### config.mk
export PLATFORM = asap7
export DESIGN_NAME = pipe_ctrl_flat
export DESIGN_NICKNAME = d
export VERILOG_FILES = /design/src/rtl/pipe_ctrl_pkg.sv /design/src/rtl/pipe_ctrl_if.sv /design/src/rtl/pipe_ctrl_hazard_detect.sv /design/src/rtl/pipe_ctrl.sv /design/src/flat_wrapper.sv
export SDC_FILE = /design/constraint.sdc
export NUM_CORES = 1
export LEC_CHECK = 0
export BUFFER_PORTS_ARGS = -buffer_cell BUFx2_ASAP7_75t_R
export CAP_MARGIN = 20
export CORE_MARGIN = 1
export CORE_UTILIZATION = 43
export CORNER = BC
export DETAILED_ROUTE_END_ITERATION = 8
export GPL_TIMING_DRIVEN = 0
export PLACE_DENSITY = 0.79
export REMOVE_ABC_BUFFERS = 1
export SLEW_MARGIN = 5
export SYNTH_ARGS = -nofsm -noshare
export SYNTH_HDL_FRONTEND = slang
export SYNTH_SLANG_ARGS = --single-unit
### constraint.sdc
# times in ps, capacitances in fF
create_clock -name clk_in -period 210 [get_ports clk_in]
set_input_delay 42 -clock clk_in [delete_from_list [all_inputs] [get_ports clk_in]]
set_output_delay 42 -clock clk_in [all_outputs]
set_load 1 [all_outputs]
### src/rtl/pipe_ctrl_pkg.sv
// Shared definitions for the pipeline controller: stall vector width,
// stall masks and controller state codes.
package pipe_ctrl_pkg;

  localparam int STALL_W = 6;

  // Stall bit order: [0]PC [1]IF [2]ID [3]EX [4]MEM [5]WB
  localparam logic [STALL_W-1:0] STALL_NONE = 6'b000000;
  localparam logic [STALL_W-1:0] STALL_ALL  = 6'b111111;
  localparam logic [STALL_W-1:0] STALL_MEM  = 6'b011111;
  localparam logic [STALL_W-1:0] STALL_LU   = 6'b000111;
  localparam logic [STALL_W-1:0] STALL_IF   = 6'b000011;

  typedef enum logic {
    ST_RUN     = 1'b0,
    ST_DISCARD = 1'b1
  } ctrl_state_t;

endpackage

### src/rtl/pipe_ctrl_if.sv
// Control bundle between the pipeline datapath (master) and pipe_ctrl (slave).
interface pipe_ctrl_if
  import pipe_ctrl_pkg::*;
();

  logic               rdy_in;
  logic               stallreq_if_in;
  logic               stallreq_mem_in;
  logic               if_busy_in;
  logic               if_fetch_done_in;
  logic               ex_is_load_in;
  logic               ex_wr_in;
  logic [4:0]         ex_rsd_in;
  logic [4:0]         id_rs1_in;
  logic [4:0]         id_rs2_in;
  logic               id_rs1_rd_in;
  logic               id_rs2_rd_in;
  logic               br_taken_in;
  logic [31:0]        br_target_in;
  logic [STALL_W-1:0] stall_out;
  logic               flush_out;
  logic               redirect_valid_out;
  logic [31:0]        redirect_pc_out;
  logic               if_discard_out;
  logic               hang_out;

  modport master (
    output rdy_in, stallreq_if_in, stallreq_mem_in, if_busy_in, if_fetch_done_in,
           ex_is_load_in, ex_wr_in, ex_rsd_in, id_rs1_in, id_rs2_in,
           id_rs1_rd_in, id_rs2_rd_in, br_taken_in, br_target_in,
    input  stall_out, flush_out, redirect_valid_out, redirect_pc_out,
           if_discard_out, hang_out
  );

  modport slave (
    input  rdy_in, stallreq_if_in, stallreq_mem_in, if_busy_in, if_fetch_done_in,
           ex_is_load_in, ex_wr_in, ex_rsd_in, id_rs1_in, id_rs2_in,
           id_rs1_rd_in, id_rs2_rd_in, br_taken_in, br_target_in,
    output stall_out, flush_out, redirect_valid_out, redirect_pc_out,
           if_discard_out, hang_out
  );

endinterface

### src/rtl/pipe_ctrl_hazard_detect.sv
// Load-use hazard compare between the load in EX and the sources read in ID.
module pipe_ctrl_hazard_detect (
  input  logic       ex_is_load,
  input  logic       ex_wr,
  input  logic [4:0] ex_rsd,
  input  logic [4:0] id_rs1,
  input  logic [4:0] id_rs2,
  input  logic       id_rs1_rd,
  input  logic       id_rs2_rd,
  output logic       load_use
);

  logic rs1_hit;
  logic rs2_hit;

  // x0 is never a real destination, so it can never create a hazard.
  always_comb begin
    rs1_hit  = id_rs1_rd && (id_rs1 == ex_rsd);
    rs2_hit  = id_rs2_rd && (id_rs2 == ex_rsd);
    load_use = ex_is_load && ex_wr && (ex_rsd != 5'd0) && (rs1_hit || rs2_hit);
  end

endmodule

### src/rtl/pipe_ctrl.sv
// Central pipeline controller: stall vector, load-use bubble, branch
// flush/redirect, stale-fetch discard and memory-stall watchdog.
// Optional build macro PIPE_CTRL_PERF_EN adds saturating perf counters.
//
//  state      | meaning
//  -----------+-------------------------------------------------------------
//  ST_RUN     | normal operation, no stale fetch outstanding
//  ST_DISCARD | fetch issued before a redirect is still in flight; drop it
module pipe_ctrl
  import pipe_ctrl_pkg::*;
#(
  parameter int WDOG_MAX = 1024
`ifdef PIPE_CTRL_PERF_EN
  ,
  parameter int PERF_W   = 32
`endif
) (
  input  logic              clk_in,
  input  logic              rst_in,
  pipe_ctrl_if.slave        bus
`ifdef PIPE_CTRL_PERF_EN
  ,
  output logic [PERF_W-1:0] perf_cyc_out,
  output logic [PERF_W-1:0] perf_stall_out,
  output logic [PERF_W-1:0] perf_flush_out,
  output logic [PERF_W-1:0] perf_loaduse_out
`endif
);

  localparam int               WD_W    = $clog2(WDOG_MAX + 1);
  localparam logic [WD_W-1:0]  WD_LOAD = WD_W'(WDOG_MAX);

  ctrl_state_t        state_q, state_d;
  logic               load_use;
  logic               lu_stall;
  logic [STALL_W-1:0] stall;
  logic               flush;
  logic               redirect;
  logic [31:0]        redirect_pc;
  logic               discard;
  logic [WD_W-1:0]    wdog_rem_q;
  logic               hang_q;

  pipe_ctrl_hazard_detect u_hazard (
    .ex_is_load (bus.ex_is_load_in),
    .ex_wr      (bus.ex_wr_in),
    .ex_rsd     (bus.ex_rsd_in),
    .id_rs1     (bus.id_rs1_in),
    .id_rs2     (bus.id_rs2_in),
    .id_rs1_rd  (bus.id_rs1_rd_in),
    .id_rs2_rd  (bus.id_rs2_rd_in),
    .load_use   (load_use)
  );

  // Discard state register.
  always_ff @(posedge clk_in) begin
    if (rst_in) state_q <= ST_RUN;
    else        state_q <= state_d;
  end

  // Priority stall/flush decode and discard next-state; everything is held while rdy_in is low.
  always_comb begin
    stall       = STALL_NONE;
    flush       = 1'b0;
    redirect    = 1'b0;
    redirect_pc = 32'd0;
    discard     = 1'b0;
    lu_stall    = 1'b0;
    state_d     = state_q;
    if (!rst_in) begin
      if (!bus.rdy_in) begin
        stall = STALL_ALL;
      end else if (bus.stallreq_mem_in) begin
        // A taken branch stays in EX and is seen again once MEM completes.
        stall = STALL_MEM;
      end else if (bus.br_taken_in) begin
        flush       = 1'b1;
        redirect    = 1'b1;
        redirect_pc = bus.br_target_in;
      end else if (load_use) begin
        stall    = STALL_LU;
        lu_stall = 1'b1;
      end else if (bus.stallreq_if_in) begin
        stall = STALL_IF;
      end

      if (state_q == ST_DISCARD) begin
        discard = 1'b1;
        // ALL and MEM masks already cover the IF bubble bits.
        stall   = stall | STALL_IF;
      end

      if (bus.rdy_in) begin
        unique case (state_q)
          ST_RUN: begin
            if (flush && bus.if_busy_in && !bus.if_fetch_done_in) state_d = ST_DISCARD;
          end
          ST_DISCARD: begin
            // A new redirect means the next returning fetch is stale as well.
            if (!flush && bus.if_fetch_done_in) state_d = ST_RUN;
          end
          default: state_d = ST_RUN;
        endcase
      end
    end
  end

  // Watchdog: down-counter reloaded whenever MEM is not stalling; terminal count sets sticky hang.
  always_ff @(posedge clk_in) begin
    if (rst_in) begin
      wdog_rem_q <= WD_LOAD;
      hang_q     <= 1'b0;
    end else if (bus.rdy_in) begin
      if (bus.stallreq_mem_in) begin
        if (wdog_rem_q != '0)            wdog_rem_q <= wdog_rem_q - 1'b1;
        if (wdog_rem_q == WD_W'(1))      hang_q     <= 1'b1;
      end else begin
        wdog_rem_q <= WD_LOAD;
      end
    end
  end

  assign bus.stall_out          = stall;
  assign bus.flush_out          = flush;
  assign bus.redirect_valid_out = redirect;
  assign bus.redirect_pc_out    = redirect_pc;
  assign bus.if_discard_out     = discard;
  assign bus.hang_out           = hang_q;

`ifdef PIPE_CTRL_PERF_EN
  localparam logic [PERF_W-1:0] PERF_MAX = '1;

  logic [PERF_W-1:0] cyc_q, stall_cnt_q, flush_cnt_q, lu_cnt_q;

  // Saturating event counters, frozen together with the core.
  always_ff @(posedge clk_in) begin
    if (rst_in) begin
      cyc_q       <= '0;
      stall_cnt_q <= '0;
      flush_cnt_q <= '0;
      lu_cnt_q    <= '0;
    end else if (bus.rdy_in) begin
      if (cyc_q != PERF_MAX)                               cyc_q       <= cyc_q + 1'b1;
      if ((stall != STALL_NONE) && (stall_cnt_q != PERF_MAX)) stall_cnt_q <= stall_cnt_q + 1'b1;
      if (flush && (flush_cnt_q != PERF_MAX))              flush_cnt_q <= flush_cnt_q + 1'b1;
      if (lu_stall && (lu_cnt_q != PERF_MAX))              lu_cnt_q    <= lu_cnt_q + 1'b1;
    end
  end

  assign perf_cyc_out     = cyc_q;
  assign perf_stall_out   = stall_cnt_q;
  assign perf_flush_out   = flush_cnt_q;
  assign perf_loaduse_out = lu_cnt_q;
`else
  logic unused_lu;
  assign unused_lu = lu_stall;
`endif

endmodule

### src/flat_wrapper.sv
// flat-port wrapper written by rule: the top's interface ports become plain ports
module pipe_ctrl_flat import pipe_ctrl_pkg::*;
#(
  parameter int WDOG_MAX = 1024

)
  (clk_in, rst_in, bus_rdy_in, bus_stallreq_if_in, bus_stallreq_mem_in, bus_if_busy_in, bus_if_fetch_done_in, bus_ex_is_load_in, bus_ex_wr_in, bus_ex_rsd_in, bus_id_rs1_in, bus_id_rs2_in, bus_id_rs1_rd_in, bus_id_rs2_rd_in, bus_br_taken_in, bus_br_target_in, bus_stall_out, bus_flush_out, bus_redirect_valid_out, bus_redirect_pc_out, bus_if_discard_out, bus_hang_out);
  pipe_ctrl_if bus_i ();
  input  logic clk_in;
  input  logic rst_in;
  input wire logic [$bits(bus_i.rdy_in)-1:0] bus_rdy_in;
  input wire logic [$bits(bus_i.stallreq_if_in)-1:0] bus_stallreq_if_in;
  input wire logic [$bits(bus_i.stallreq_mem_in)-1:0] bus_stallreq_mem_in;
  input wire logic [$bits(bus_i.if_busy_in)-1:0] bus_if_busy_in;
  input wire logic [$bits(bus_i.if_fetch_done_in)-1:0] bus_if_fetch_done_in;
  input wire logic [$bits(bus_i.ex_is_load_in)-1:0] bus_ex_is_load_in;
  input wire logic [$bits(bus_i.ex_wr_in)-1:0] bus_ex_wr_in;
  input wire logic [$bits(bus_i.ex_rsd_in)-1:0] bus_ex_rsd_in;
  input wire logic [$bits(bus_i.id_rs1_in)-1:0] bus_id_rs1_in;
  input wire logic [$bits(bus_i.id_rs2_in)-1:0] bus_id_rs2_in;
  input wire logic [$bits(bus_i.id_rs1_rd_in)-1:0] bus_id_rs1_rd_in;
  input wire logic [$bits(bus_i.id_rs2_rd_in)-1:0] bus_id_rs2_rd_in;
  input wire logic [$bits(bus_i.br_taken_in)-1:0] bus_br_taken_in;
  input wire logic [$bits(bus_i.br_target_in)-1:0] bus_br_target_in;
  output wire logic [$bits(bus_i.stall_out)-1:0] bus_stall_out;
  output wire logic [$bits(bus_i.flush_out)-1:0] bus_flush_out;
  output wire logic [$bits(bus_i.redirect_valid_out)-1:0] bus_redirect_valid_out;
  output wire logic [$bits(bus_i.redirect_pc_out)-1:0] bus_redirect_pc_out;
  output wire logic [$bits(bus_i.if_discard_out)-1:0] bus_if_discard_out;
  output wire logic [$bits(bus_i.hang_out)-1:0] bus_hang_out;
  assign bus_i.rdy_in = bus_rdy_in;
  assign bus_i.stallreq_if_in = bus_stallreq_if_in;
  assign bus_i.stallreq_mem_in = bus_stallreq_mem_in;
  assign bus_i.if_busy_in = bus_if_busy_in;
  assign bus_i.if_fetch_done_in = bus_if_fetch_done_in;
  assign bus_i.ex_is_load_in = bus_ex_is_load_in;
  assign bus_i.ex_wr_in = bus_ex_wr_in;
  assign bus_i.ex_rsd_in = bus_ex_rsd_in;
  assign bus_i.id_rs1_in = bus_id_rs1_in;
  assign bus_i.id_rs2_in = bus_id_rs2_in;
  assign bus_i.id_rs1_rd_in = bus_id_rs1_rd_in;
  assign bus_i.id_rs2_rd_in = bus_id_rs2_rd_in;
  assign bus_i.br_taken_in = bus_br_taken_in;
  assign bus_i.br_target_in = bus_br_target_in;
  assign bus_stall_out = bus_i.stall_out;
  assign bus_flush_out = bus_i.flush_out;
  assign bus_redirect_valid_out = bus_i.redirect_valid_out;
  assign bus_redirect_pc_out = bus_i.redirect_pc_out;
  assign bus_if_discard_out = bus_i.if_discard_out;
  assign bus_hang_out = bus_i.hang_out;
  pipe_ctrl #(.WDOG_MAX(WDOG_MAX)) u_core (.clk_in(clk_in), .rst_in(rst_in), .bus(bus_i));
endmodule
After elaboration in Yosys (flattened, before gate mapping)
Cells that the tools add are included.
{ "totals": {"input_bits": 59, "mem_bits_rw": 0, "mem_bits_ro": 0, "out_inout_bits": 42, "latchBits": 0, "memories": 0, "word_cells": 48, "regBits": 13} }
{ "op_classes": {"n_reduce_logical": 15, "div": 0, "eq_ne": 4, "add_sub_neg": 1, "shift": 0, "mul": 0, "muxes": 24, "order_cmp": 0, "n_bitwise": 1} }
{ "ops": {"columns": ["op", "count"], "rows": [
  ["32-bit two-way mux", 4],
  ["6-bit two-way mux", 5],
  ["11-bit two-way mux", 2],
  ["11-bit by 1-bit equality test with 1-bit output, second input constant", 1],
  ["11-bit nonzero test", 1],
  ["11-bit by 1-bit subtractor with 11-bit output, second input constant", 1],
  ["5-bit equality test", 2],
  ["1-bit two-way mux", 10],
  ["1-bit logical AND", 8],
  ["5-bit nonzero test", 1],
  ["2-bit two-way mux", 2],
  ["3-bit AND reduction", 1],
  ["1-bit logical NOT", 2],
  ["2-bit by 1-bit != test with 1-bit output, second input constant", 1],
  ["1-bit case mux with 2 select lines", 1],
  ["2-bit AND reduction", 1],
  ["1-bit logical OR", 1],
  ["1-bit inverter", 1]
]} }

Logic depth before layout (Yosys ltp)
Gate-level depths: netlist (run 1).
{ "logic_depth": {"ltp_word": 10, "mapped_depth": 7, "ltp_nobuf": 5} }

Hierarchy
Synthesis (run 1) repeated with hierarchy kept, for this count alone.
{ "unflattened": {"cells_unflattened": 156, "area_unflattened_um2": 18.181} }
{ "by_module_without_submodules": {"columns": ["mod", "seq_area_each_um2", "area_each_um2", "instances", "cells_each"], "rows": [
  ["pipe_ctrl", 3.791, 15.776, 1, 139],
  ["pipe_ctrl_hazard_detect", 0.000, 2.406, 1, 17]
]} }

Worst setup path before layout (run 1)
Ideal clock, no wire load.
{ "synth_timing": {"path_type": "input -> output", "start": "input bus_ex_rsd_in[0]", "end": "output bus_stall_out[1]", "n_path_buf": 1, "setup_slack_ps": 18.1, "required_ps": 168.0, "t_arrival_ps": 149.9, "path_stages": 6, "cell_sequence": "XNOR2x2 OA211x2 AND4x1 OA21x2 OA21x2 BUFx2"} }
{ "synth_via": {"elab_chain_len": 10, "elab_cells_between_ends": 14, "cone_classes": "eq/ne: 2; mux: 6; reduce/logical: 6"} }
{ "synth_rtl": {"columns": ["element", "line", "text"], "rows": [
  ["start, declared", "flat_wrapper.sv:18", "input wire logic [$bits(bus_i.ex_rsd_in)-1:0] bus_ex_rsd_in;"],
  ["5-bit equality test, on equally long branches", "pipe_ctrl_hazard_detect.sv:18, pipe_ctrl_hazard_detect.sv:19", null],
  ["1-bit logical AND, on equally long branches", "pipe_ctrl_hazard_detect.sv:18, pipe_ctrl_hazard_detect.sv:19", null],
  ["1-bit logical OR", "pipe_ctrl_hazard_detect.sv:20", "load_use = ex_is_load && ex_wr && (ex_rsd != 5'd0) && (rs1_hit || rs2_hit);"],
  ["1-bit logical AND (*)", "pipe_ctrl_hazard_detect.sv:20", null],
  ["6-bit two-way mux (*)", "pipe_ctrl.sv:80", "end else if (load_use) begin"],
  ["6-bit two-way mux (*)", "pipe_ctrl.sv:76", "end else if (bus.br_taken_in) begin"],
  ["6-bit two-way mux (*)", "pipe_ctrl.sv:73", "end else if (bus.stallreq_mem_in) begin"],
  ["6-bit two-way mux (*)", "pipe_ctrl.sv:71", "if (!bus.rdy_in) begin"],
  ["2-bit two-way mux (*)", "pipe_ctrl.sv:87", "if (state_q == ST_DISCARD) begin"],
  ["6-bit two-way mux (*)", "pipe_ctrl.sv:70", "if (!rst_in) begin"],
  ["end, declared", "flat_wrapper.sv:25", "output wire logic [$bits(bus_i.stall_out)-1:0] bus_stall_out;"]
]} }
Mark *: on every way between the ends. The rest lies on a longest branch, timed or not.

Worst setup path after layout (run 1)
{ "layout_timing": {"start": "input bus_ex_rsd_in[0]", "end": "output bus_stall_out[0]"} }
Same word-level chain as after synthesis.

==> results of run 1 <==
## state kept, by name (all words and copies together), names as in the netlist
| signal | cells |
|---|---|
| u_core.wdog_rem_q | 11 |
| u_core.state_q | 1 |
| u_core.bus.hang_out | 1 |
## critical path, cell delays in order
cell and delay [ps]:
BUFx3 12, XNOR2x2 24, OA211x2 26, AND4x1 12, OA21x2 17, OA21x2 17, BUFx2 14
## through the flow
| step | utilization (%) | power (mW) | hold WS [ps] |
|---|---|---|---|
| after floorplan | - | 0.201 | 44.3 |
| after global placement | 64.0 | 0.244 | 46.3 |
| after detailed placement | 64.0 | 0.245 | 46.4 |
| after CTS | 65.7 | 0.327 | 31.8 |
| after global routing | 65.8 | 0.337 | 32.5 |
| final | 65.8 | 0.327 | 32.1 |
## timing repair
action | CTS | global route
cloned | 1 | 0
pin swaps | 1 | 1
endpoints found under the setup margin | 36 | 30
endpoints found under the hold margin | 0 | 0
resized for setup | 3 | 3
## synthesized netlist by cell type (all sizes together)
library cell / n
AND2: 37
AO21: 11
OA211: 3
AND4: 8
AND3: 9
AO31: 1
NAND3: 1
OA21: 7
NOR2: 10
BUF: 11
DFFHQN: 13
NAND2: 5
INV: 19
AO32: 8
AND5: 2
OR5: 1
XNOR2: 9
## routing by layer
layer  global-route usage, %  vias to the layer above
M6                         0                        0
M5                      4.85                        0
M3                      13.7                      153
M2                      15.1                      817
M7                         0                        -
M1                         -                      709
M4                      8.40                       39
## layout make-up
type                            count  area share [%]
Clock buffer                        4            1.73
Inverter                           19            3.53
Multi-Input combinational cell    113            47.0
Sequential cell                    13            14.5
Tap cell                           46            5.15
Timing Repair Buffer              100            28.1
## cells by family after synthesis
family	count (synthesis)	synth area share, %
simple gates	73	40.7
buf+inv	30	11.4
compound gates	30	18.6
xor+xnor	9	8.09
flops	13	21.2
## worst paths after layout
kind                        startpoint                     to  depth (start not counted)
setup / recovery      bus_ex_rsd_in[0]       bus_stall_out[0]                          7
hold / removal              bus_rdy_in  u_core.wdog_rem_q[10]                          3
hold reg to reg    u_core.bus.hang_out    u_core.bus.hang_out                          2
setup reg to reg  u_core.wdog_rem_q[4]   u_core.wdog_rem_q[2]                          5
## where the power goes
part           switching (mW)  internal [mW]
registers             0.00951          0.104
logic                  0.0535         0.0759
clock network          0.0332         0.0512
## cell usage in the layout (no fill, tap or decap), drive strengths merged
cell and count:
XNOR2 9, OA211 3, AND3 10, BUF 104
AO21 11, AND2 37, NOR2 10, AND5 2
INV 19, NAND3 1, DFFHQN 13, AO32 8
AO31 1, NAND2 5, OR5 1, OA21 7
AND4 8
==> reports/metrics.cfg, run 1 <==
[clocking]
clkSlewWorstSetupHoldPaths_ps=18
clockRootBuffer=BUFx2
clk_latency_ps=31
cts_setup_buffers=0
clock-sinks=13
cts_tree=done
htree_levels=1
cts.path.max_buffers=2
cts_buffers=3
cts_hold_buf=0

[floorplan]
start_util_pct=45.1
core-area_um2=39.6
pin_count=101
die_area_um2=71.3
die_w_um=8.44
chipHeight_um=8.44
rows=23

[placed_design]
placed_area_um2=25.3
hpwlAfterDp_um=401
place_ws_ps=-36.4
dp.cells=290
port-buffer-count=100
gp_congestion=0.574

[routing]
drt_first_pass_iters=3
wl_m3_um=178
detail-route-antenna-nets=0
vias_per_cell=5.82
wl_m2_um=151
drt-wirelength-per-cell_um=1.60
totalWireLength_um=472
routed-wl-m4_um=97
drc_errors=0
top_layer_used=M5
vias=1718
drt-initial-drc-count=11

[yosys]
syn_avg_cell_area_um2=0.115
synth-seq-cells=13
synth_top_cell_area_share_pct=21.2
synth_area_um2=17.8
yosysTopAreaCell=DFFHQNx1
synth.area.top_cells=DFFHQNx1 21%, AND2x2 18%, XNOR2x2 8.1%
synth_seq_area_share_pct=21.2
ys_warn_count=1
syn_inst=155
ys_types=26

[setup_path]
critical_path_class=input port to primary output
cp.required_ps=168
path_max_fanout=3
cp-end-kind=primary output
worstPathArrival_ps=165
worst-r2r-setup-slack_ps=34
start_kind=input port

[grt]
grt_remaining_overflow=0
grt_pass1_vias=1768
grt_max_degree=21
grt_pass1_wl_um=738
grt_use_total_pct=8.34

[worst_hold_path]
hp-class=input port to flop

[flow_run]
max_cap_violations=0

[timing]
finalHoldViolCount=0
slew_viol_final=0
worstMarginPinSlew_ps=49.2
fin_setup_tns_ps=0
timing.final.crit_share_pct=98.6
fin_ws_ps=3.04
rsz0062_at_grt=no
finalSetupViolations=0
max_freq_mhz=4830
fin_skew_ps=2.22
max-slew-margin-rel_pct=84.6
period_minus_slack_ps=207

[cells_and_area]
num_antenna_cells=0
nFillCells=210
syn2layout_area_growth_pct=46.0
multi_input_area_um2=12.2
drive_above_1_share_pct=71.5
final_cells=295
layout.area.seq_um2=3.79
fin_area_um2=26.1
fin_nets=309

[power]
powerDensity_nw_per_um2=12600
ir_drop_mv=3.84
power_leakage_nw=17.6

[status]
status=finished clean

Power figures use the tool's default switching activity.
==> run 2, diff against run 1 <==
- SYNTH_HIERARCHICAL: default -> 1
- SYNTH_MINIMUM_KEEP_SIZE: default -> 0
==> run 2 against run 1 <==
- the run now ends with setup timing unresolved
- critical endpoint unchanged
- via count grew 5.1%
- critical path type unchanged
- power increased by 4.4%
- core utilization up 4.6 points
- flip-flop and latch count stayed put
- non-clock buffer count rose by 8
- die area grew 1.4%
- highest routed layer unchanged
- final cell count rose by 2.7%
- worst hold slack lost 16 ps
==> reports/metrics.cfg, run 2 <==
[status]
violations=setup timing
status=finished with violations

[clocking]
clockRootBuffer=BUFx2
clock-sinks=13  ; unchanged
cts_tree=done
clk_latency_ps=32  ; about the same
htree_levels=1  ; unchanged
cts_buffers=3  ; unchanged
clkSlewWorstSetupHoldPaths_ps=18  ; about the same
cts.path.max_buffers=2  ; unchanged

[yosys]
ys_types=28  ; +7.7%
synth_area_um2=18.2  ; +1.9%
yosysTopAreaCell=DFFHQNx1
synth.area.top_cells=DFFHQNx1 21%, AND2x2 16%, XNOR2x1 7.7%
async_flop_share_pct=0  ; unchanged
syn_inst=156  ; +0.65%
synth-seq-cells=13  ; unchanged
ys.flop_type=DFFHQNx1
ys_warn_count=34  ; +33
syn_avg_cell_area_um2=0.117  ; +1.2%
synth_seq_area_share_pct=20.9  ; -0.39 points
synth_commonest_cells=33 x AND2x2, 13 x DFFHQNx1, 13 x NOR2x1
yosys.cell_count.top_type=AND2x2
synth_top_cell_area_share_pct=20.9  ; -0.39 points

[routing]
detail-route-antenna-nets=0  ; unchanged
vias=1805  ; +5.1%
vias_per_cell=5.96  ; +2.3%
drc_errors=0  ; unchanged
top_layer_used=M5
drt_first_pass_iters=3  ; unchanged
drt-wirelength-per-cell_um=1.68  ; +5.2%
wl_m3_um=217  ; +22%
drt-initial-drc-count=19  ; +8
wl_m2_um=169  ; +12%
routed-wl-m4_um=86  ; -11%
totalWireLength_um=510  ; +8.1%

[placed_design]
port-buffer-count=100  ; unchanged
placed_area_um2=25.7  ; +1.6%
gp_congestion=0.525  ; -8.5%
hpwlAfterDp_um=400  ; -0.35%

[setup_path]
start_kind=input port
cp-end-kind=primary output
critical_path_class=input port to primary output
worstPathArrival_ps=179  ; +14 ps
cp.required_ps=168  ; about the same
path_max_fanout=2  ; -1

[power]
power_leakage_nw=19.1  ; +8.7%
p_sw_share_pct=30.8  ; +1.4 points
powerDensity_nw_per_um2=12100  ; -3.3%
p_int_uw=236  ; +2.3%
fin_total_pwr_uw=341  ; +4.4%
p_clk_share_pct=25.2  ; -0.6 points
switchingPower_uw=105  ; +9.4%
combPwrFrac_pct=40.9  ; +1.3 points
seqPwrFrac_pct=33.9  ; -0.7 points
ir_drop_mv=4.07  ; +6.0%

[timing]
max-slew-margin-rel_pct=83.8  ; -0.87 points
timing.final.crit_share_pct=105  ; +6.7 points
fin_setup_tns_ps=-21.9  ; -21.9 ps
period_minus_slack_ps=221  ; +14.0 ps
finalSetupViolations=3  ; +3
finalHoldViolCount=0  ; unchanged
rsz0062_at_grt=yes
fin_skew_ps=2.98  ; +0.756 ps
worstMarginPinSlew_ps=52.0  ; +2.77 ps
max_freq_mhz=4530  ; -6.3%
fin_ws_ps=-11.0  ; -14.0 ps
slew_viol_final=0  ; unchanged

[grt]
grt_use_total_pct=8.49  ; +0.15 points
grt_pass1_vias=1675  ; -5.3%
grt_remaining_overflow=0  ; unchanged
grt_pass1_wl_um=774  ; +4.9%
grt_max_degree=16  ; -24%

[floorplan]
die_area_um2=72.3  ; +1.4%
rows=23  ; unchanged
chipHeight_um=8.50  ; +0.71%
start_util_pct=45.6  ; +0.46 points
pin_count=101  ; unchanged
core-area_um2=39.9  ; +0.85%
die_w_um=8.50  ; +0.71%

[cells_and_area]
largest_register_ff_count=11  ; unchanged
layout_common_cells=89 x BUFx2, 33 x AND2x2, 14 x BUFx3
fin_nets=317  ; +2.6%
regMostFlops=u_core/wdog_rem_q
fin_area_um2=28.1  ; +7.9%
layout.cells.most_common=BUFx2
fin_util_pct=70.4  ; +4.6 points
num_antenna_cells=0  ; unchanged
drive_above_1_share_pct=63.8  ; -7.7 points
syn2layout_area_growth_pct=54.6

[flow_run]
max_cap_violations=0  ; unchanged

[worst_hold_path]
hp-class=input port to flop

[run 2: cell types whose count changed after synthesis, sizes merged, moves of 3 or more]
cell / previous run / this run
AND2: 37 / 33
AND4: 8 / 11
AOI21: 0 / 3
INV: 19 / 12
NOR2: 10 / 14
OA21: 7 / 3
OR2: 0 / 3
[run 2: kinds of logic after synthesis]
logic type,count (synthesis),synth area share (%)
flip-flops,13,20.9
AND/OR/NAND/NOR,80,43.1
AO/OA/AOI/OAI,28,17.7
XOR/XNOR,10,9.46
buffers and inverters,25,8.90
[run 2: area by class of cell]
cell class	instances	area [um2]
Timing Repair Buffer	108	8.89
Sequential cell	13	3.79
Fill cell	217	11.8
Inverter	12	0.627
Multi-Input combinational cell	120	13.0
Tap cell	46	1.34
Clock buffer	4	0.452
[run 2: what timing repair did]
item | CTS | global route
setup endpoints to repair | 38 | 19
pin swaps | 13 | 5
resized for setup | 31 | 6
cloned | 2 | 0
hold buffers | 0 | 0
setup buffers | 2 | 6
[run 2: power groups by stage]
stage / logic [mW] / registers (mW) / clock network [mW]
3_3_place_gp: 0.126 / 0.119 / 0
6_report: 0.140 / 0.116 / 0.0859
3_5_place_dp: 0.127 / 0.119 / 0
2_1_floorplan: 0.0815 / 0.118 / 0
4_1_cts: 0.135 / 0.116 / 0.0866
5_1_grt: 0.145 / 0.116 / 0.0885
[run 2: per-layer routing]
layer / vias to the layer above / global-route usage, %
M1: 727 / -
M2: 888 / 17.3
M4: 36 / 5.12
M5: 0 / 3.13
M6: 0 / 0
M3: 154 / 16.1
M7: - / 0
[run 2: final timing paths]
kind	startpoint	end	slack [ps]	cells past startpoint
worst max-delay path	bus_id_rs2_in[0]	bus_stall_out[0]	-11	9
worst min-delay path	bus_if_fetch_done_in	u_core/state_q	16	2
worst max register to register	u_core/wdog_rem_q[8]	u_core/wdog_rem_q[5]	41	4
worst min register to register	u_core/wdog_rem_q[10]	u_core/wdog_rem_q[10]	36	1
[run 2: metrics by stage]
step | cells | hold WS, ps | worst slack, ps
after floorplan | 143 | 35.2 | -7.79
after global placement | 289 | 36.4 | -87.1
after detailed placement | 289 | 36.6 | -86.2
after CTS | 297 | 15.2 | -11.9
after global routing | 303 | 14.6 | -15.0
final | 303 | 15.9 | -11.0
[run 2: worst max-delay path: stages]
cell and delay (ps):
BUFx2 12, XNOR2x1 15, AND4x1 21, AND3x1 17, OA21x2 18, NOR2x1 7, OA211x2 22, NOR2x1 10
BUFx3 15
==> run 3, diff against run 2 <==
- CORE_MARGIN: 1 -> default
- CORE_UTILIZATION: 43 -> 39
- PLACE_DENSITY: 0.79 -> 0.75
- TNS_END_PERCENT: default -> 5
- clock period: 210 -> 180 ps (I/O delays scaled with it)
==> run 3 against run 2 <==
- the flow still finishes with violations (setup timing)
- critical path depth decreased by 3
- sequential share of layout area up 0.40 points
- power grew 6.0%
- final cell count decreased by 1.3%
- wire length increased by 9.6%
- count of clock-buffer cells in the layout stayed put
- worst setup slack lost 21 ps
- clock skew is 1.1 ps lower
- die area rose by 7.8%
- cell area is 2.9% lower
- worst hold slack worse by 7.1 ps
- core utilization shrank 8.0 points
- largest power group unchanged
==> reports/metrics.cfg, run 3 (synthesized netlist as in run 2, its figures left out) <==
[status]
status=finished with violations
violations=setup timing

[clocking]
clkSlewWorstSetupHoldPaths_ps=19  ; about the same
cts_buffers=3  ; unchanged
htree_levels=1  ; unchanged
clk_latency_ps=31  ; about the same
cts_hold_buf=0  ; unchanged
clockRootBuffer=BUFx2
cts_tree=done
clock-sinks=13  ; unchanged
cts.path.max_buffers=2  ; unchanged

[power]
ir_drop_mv=3.05  ; -25%
p_int_uw=241  ; +2.3%
p_sw_share_pct=33.3  ; +2.4 points
combPwrFrac_pct=43.9  ; +3.0 points
p_clk_share_pct=18.7  ; -6.5 points
seqPwrFrac_pct=37.4  ; +3.5 points
power_leakage_nw=18.4  ; -4.0%
powerDensity_nw_per_um2=13200  ; +9.1%
switchingPower_uw=120  ; +14%

[grt]
grt_pass1_vias=1807  ; +7.9%
grt_max_degree=16  ; unchanged
use_m3_pct=17.1  ; +0.98 points
grt_pass1_wl_um=848  ; +9.6%
grtUsagem2_pct=15.3  ; -2.0 points
grt_remaining_overflow=0  ; unchanged
top_usage_layer=M3
grt_use_total_pct=8.58  ; +0.090 points
m4_usage_pct=3.83  ; -1.3 points

[cells_and_area]
regMostFlops=u_core/wdog_rem_q
final_cells=299  ; -1.3%
layout.cells.most_common=BUFx2
layout_common_cells=88 x BUFx2, 33 x AND2x2, 13 x NOR2x1, 13 x DFFHQNx1, 12 x BUFx3
drive_above_1_share_pct=63.3  ; -0.47 points
num_antenna_cells=0  ; unchanged
largest_register_ff_count=11  ; unchanged
fin_util_pct=62.4  ; -8.0 points
fin_area_um2=27.3  ; -2.9%
fin_nets=311  ; -1.9%
syn2layout_area_growth_pct=50.2

[timing]
max-slew-margin-rel_pct=83.4  ; -0.40 points
worstMarginPinSlew_ps=53.3  ; +1.29 ps
fin_skew_ps=1.87  ; -1.11 ps
fin_ws_ps=-32.4  ; -21.4 ps
holdWs_ps=8.84  ; -7.08 ps
fin_setup_tns_ps=-610  ; -589 ps
finalSetupViolations=37  ; +34
max_freq_mhz=4710
period_minus_slack_ps=212
rsz0062_at_grt=yes
slew_viol_final=0  ; unchanged
timing.final.crit_share_pct=118
finalHoldViolCount=0  ; unchanged

[floorplan]
die_area_um2=77.9  ; +7.8%
core-area_um2=43.7  ; +9.6%
chipHeight_um=8.83  ; +3.8%
start_util_pct=41.6  ; -4.0 points
rows=24  ; +4.3%
die_w_um=8.83  ; +3.8%
pin_count=101  ; unchanged

[setup_path]
critical_path_class=input port to primary output
worstPathArrival_ps=176  ; -3 ps
path_max_fanout=15  ; +13
path_cells=BUFx3 > INVx4 > AND4x2 > BUFx3 > AND2x2 > BUFx2
cp.required_ps=144  ; -24 ps
cp-end-kind=primary output
max_stage_delay_ps=40  ; +18 ps
cpMostUsedCell=BUFx3
slowest_stage=AND4x2
start_kind=input port

[worst_hold_path]
hp-class=input port to flop

[routing]
totalWireLength_um=559  ; +9.6%
drt-initial-drc-count=33  ; +14
drc_errors=0  ; unchanged
drt_first_pass_iters=3  ; unchanged
detail-route-antenna-nets=0  ; unchanged
drt-wirelength-per-cell_um=1.87  ; +11%
vias_per_cell=6.11  ; +2.5%
vias=1826  ; +1.2%

[placed_design]
dp.cells=291  ; +0.69%
gp_congestion=0.604  ; +15%
placed_area_um2=25.8  ; +0.23%
port-buffer-count=100  ; unchanged
hpwlAfterDp_um=441  ; +10%

[flow_run]
max_cap_violations=0  ; unchanged

-- run 3: metal layers --
| metal | share of wire (%) | wire (um) |
|---|---|---|
| M2 | 29 | 160 |
| M5 | 14 | 77 |
| M3 | 45 | 253 |
| M6 | 0 | 0 |
| M4 | 12 | 67 |
| M7 | 0 | 0 |
-- run 3: worst max-delay path, delay by kind of cell --
family                 cells  cell delay [ps]
buffers and inverters      4               77
AND/OR/NAND/NOR            2               57
-- run 3: layout make-up --
cell class	instances	area, um2
repair buffers	102	8.22
fillers	246	16.4
inverters	12	0.583
clock buffers	4	0.292
well taps	48	1.40
multi-input cells	120	13.0
flip-flops and latches	13	3.79
-- run 3: timing repair --
| action | 4_1_cts | 5_1_grt |
|---|---|---|
| endpoints found under the setup margin | 38 | 37 |
| resized for setup | 33 | 1 |
| gates cloned | 2 | 0 |
| setup buffers | 2 | 0 |
| pin swaps | 13 | 6 |
-- run 3: final timing paths --
check                         from                      end  slack (ps)  depth (start not counted)
max reg2reg   u_core/wdog_rem_q[0]     u_core/wdog_rem_q[5]          14                          4
max                         rst_in  bus_redirect_pc_out[23]         -32                          6
min           bus_if_fetch_done_in           u_core/state_q           9                          2
min reg2reg  u_core/wdog_rem_q[10]    u_core/wdog_rem_q[10]          36                          1
-- run 3: metrics by stage --
stage	worst slack, ps	power, mW
6_report	-32.4	0.362
3_3_place_gp	-104	0.287
5_1_grt	-36.6	0.372
2_1_floorplan	-25.8	0.233
4_1_cts	-31.9	0.361
3_5_place_dp	-105	0.288
-- run 3: power by group through the flow --
stage,clock network [mW],registers (mW),logic (mW)
CTS,0.0673,0.135,0.158
global route,0.0718,0.136,0.165
floorplan,0,0.138,0.0951
detailed placement,0,0.139,0.149
global placement,0,0.139,0.148
finish,0.0676,0.135,0.159
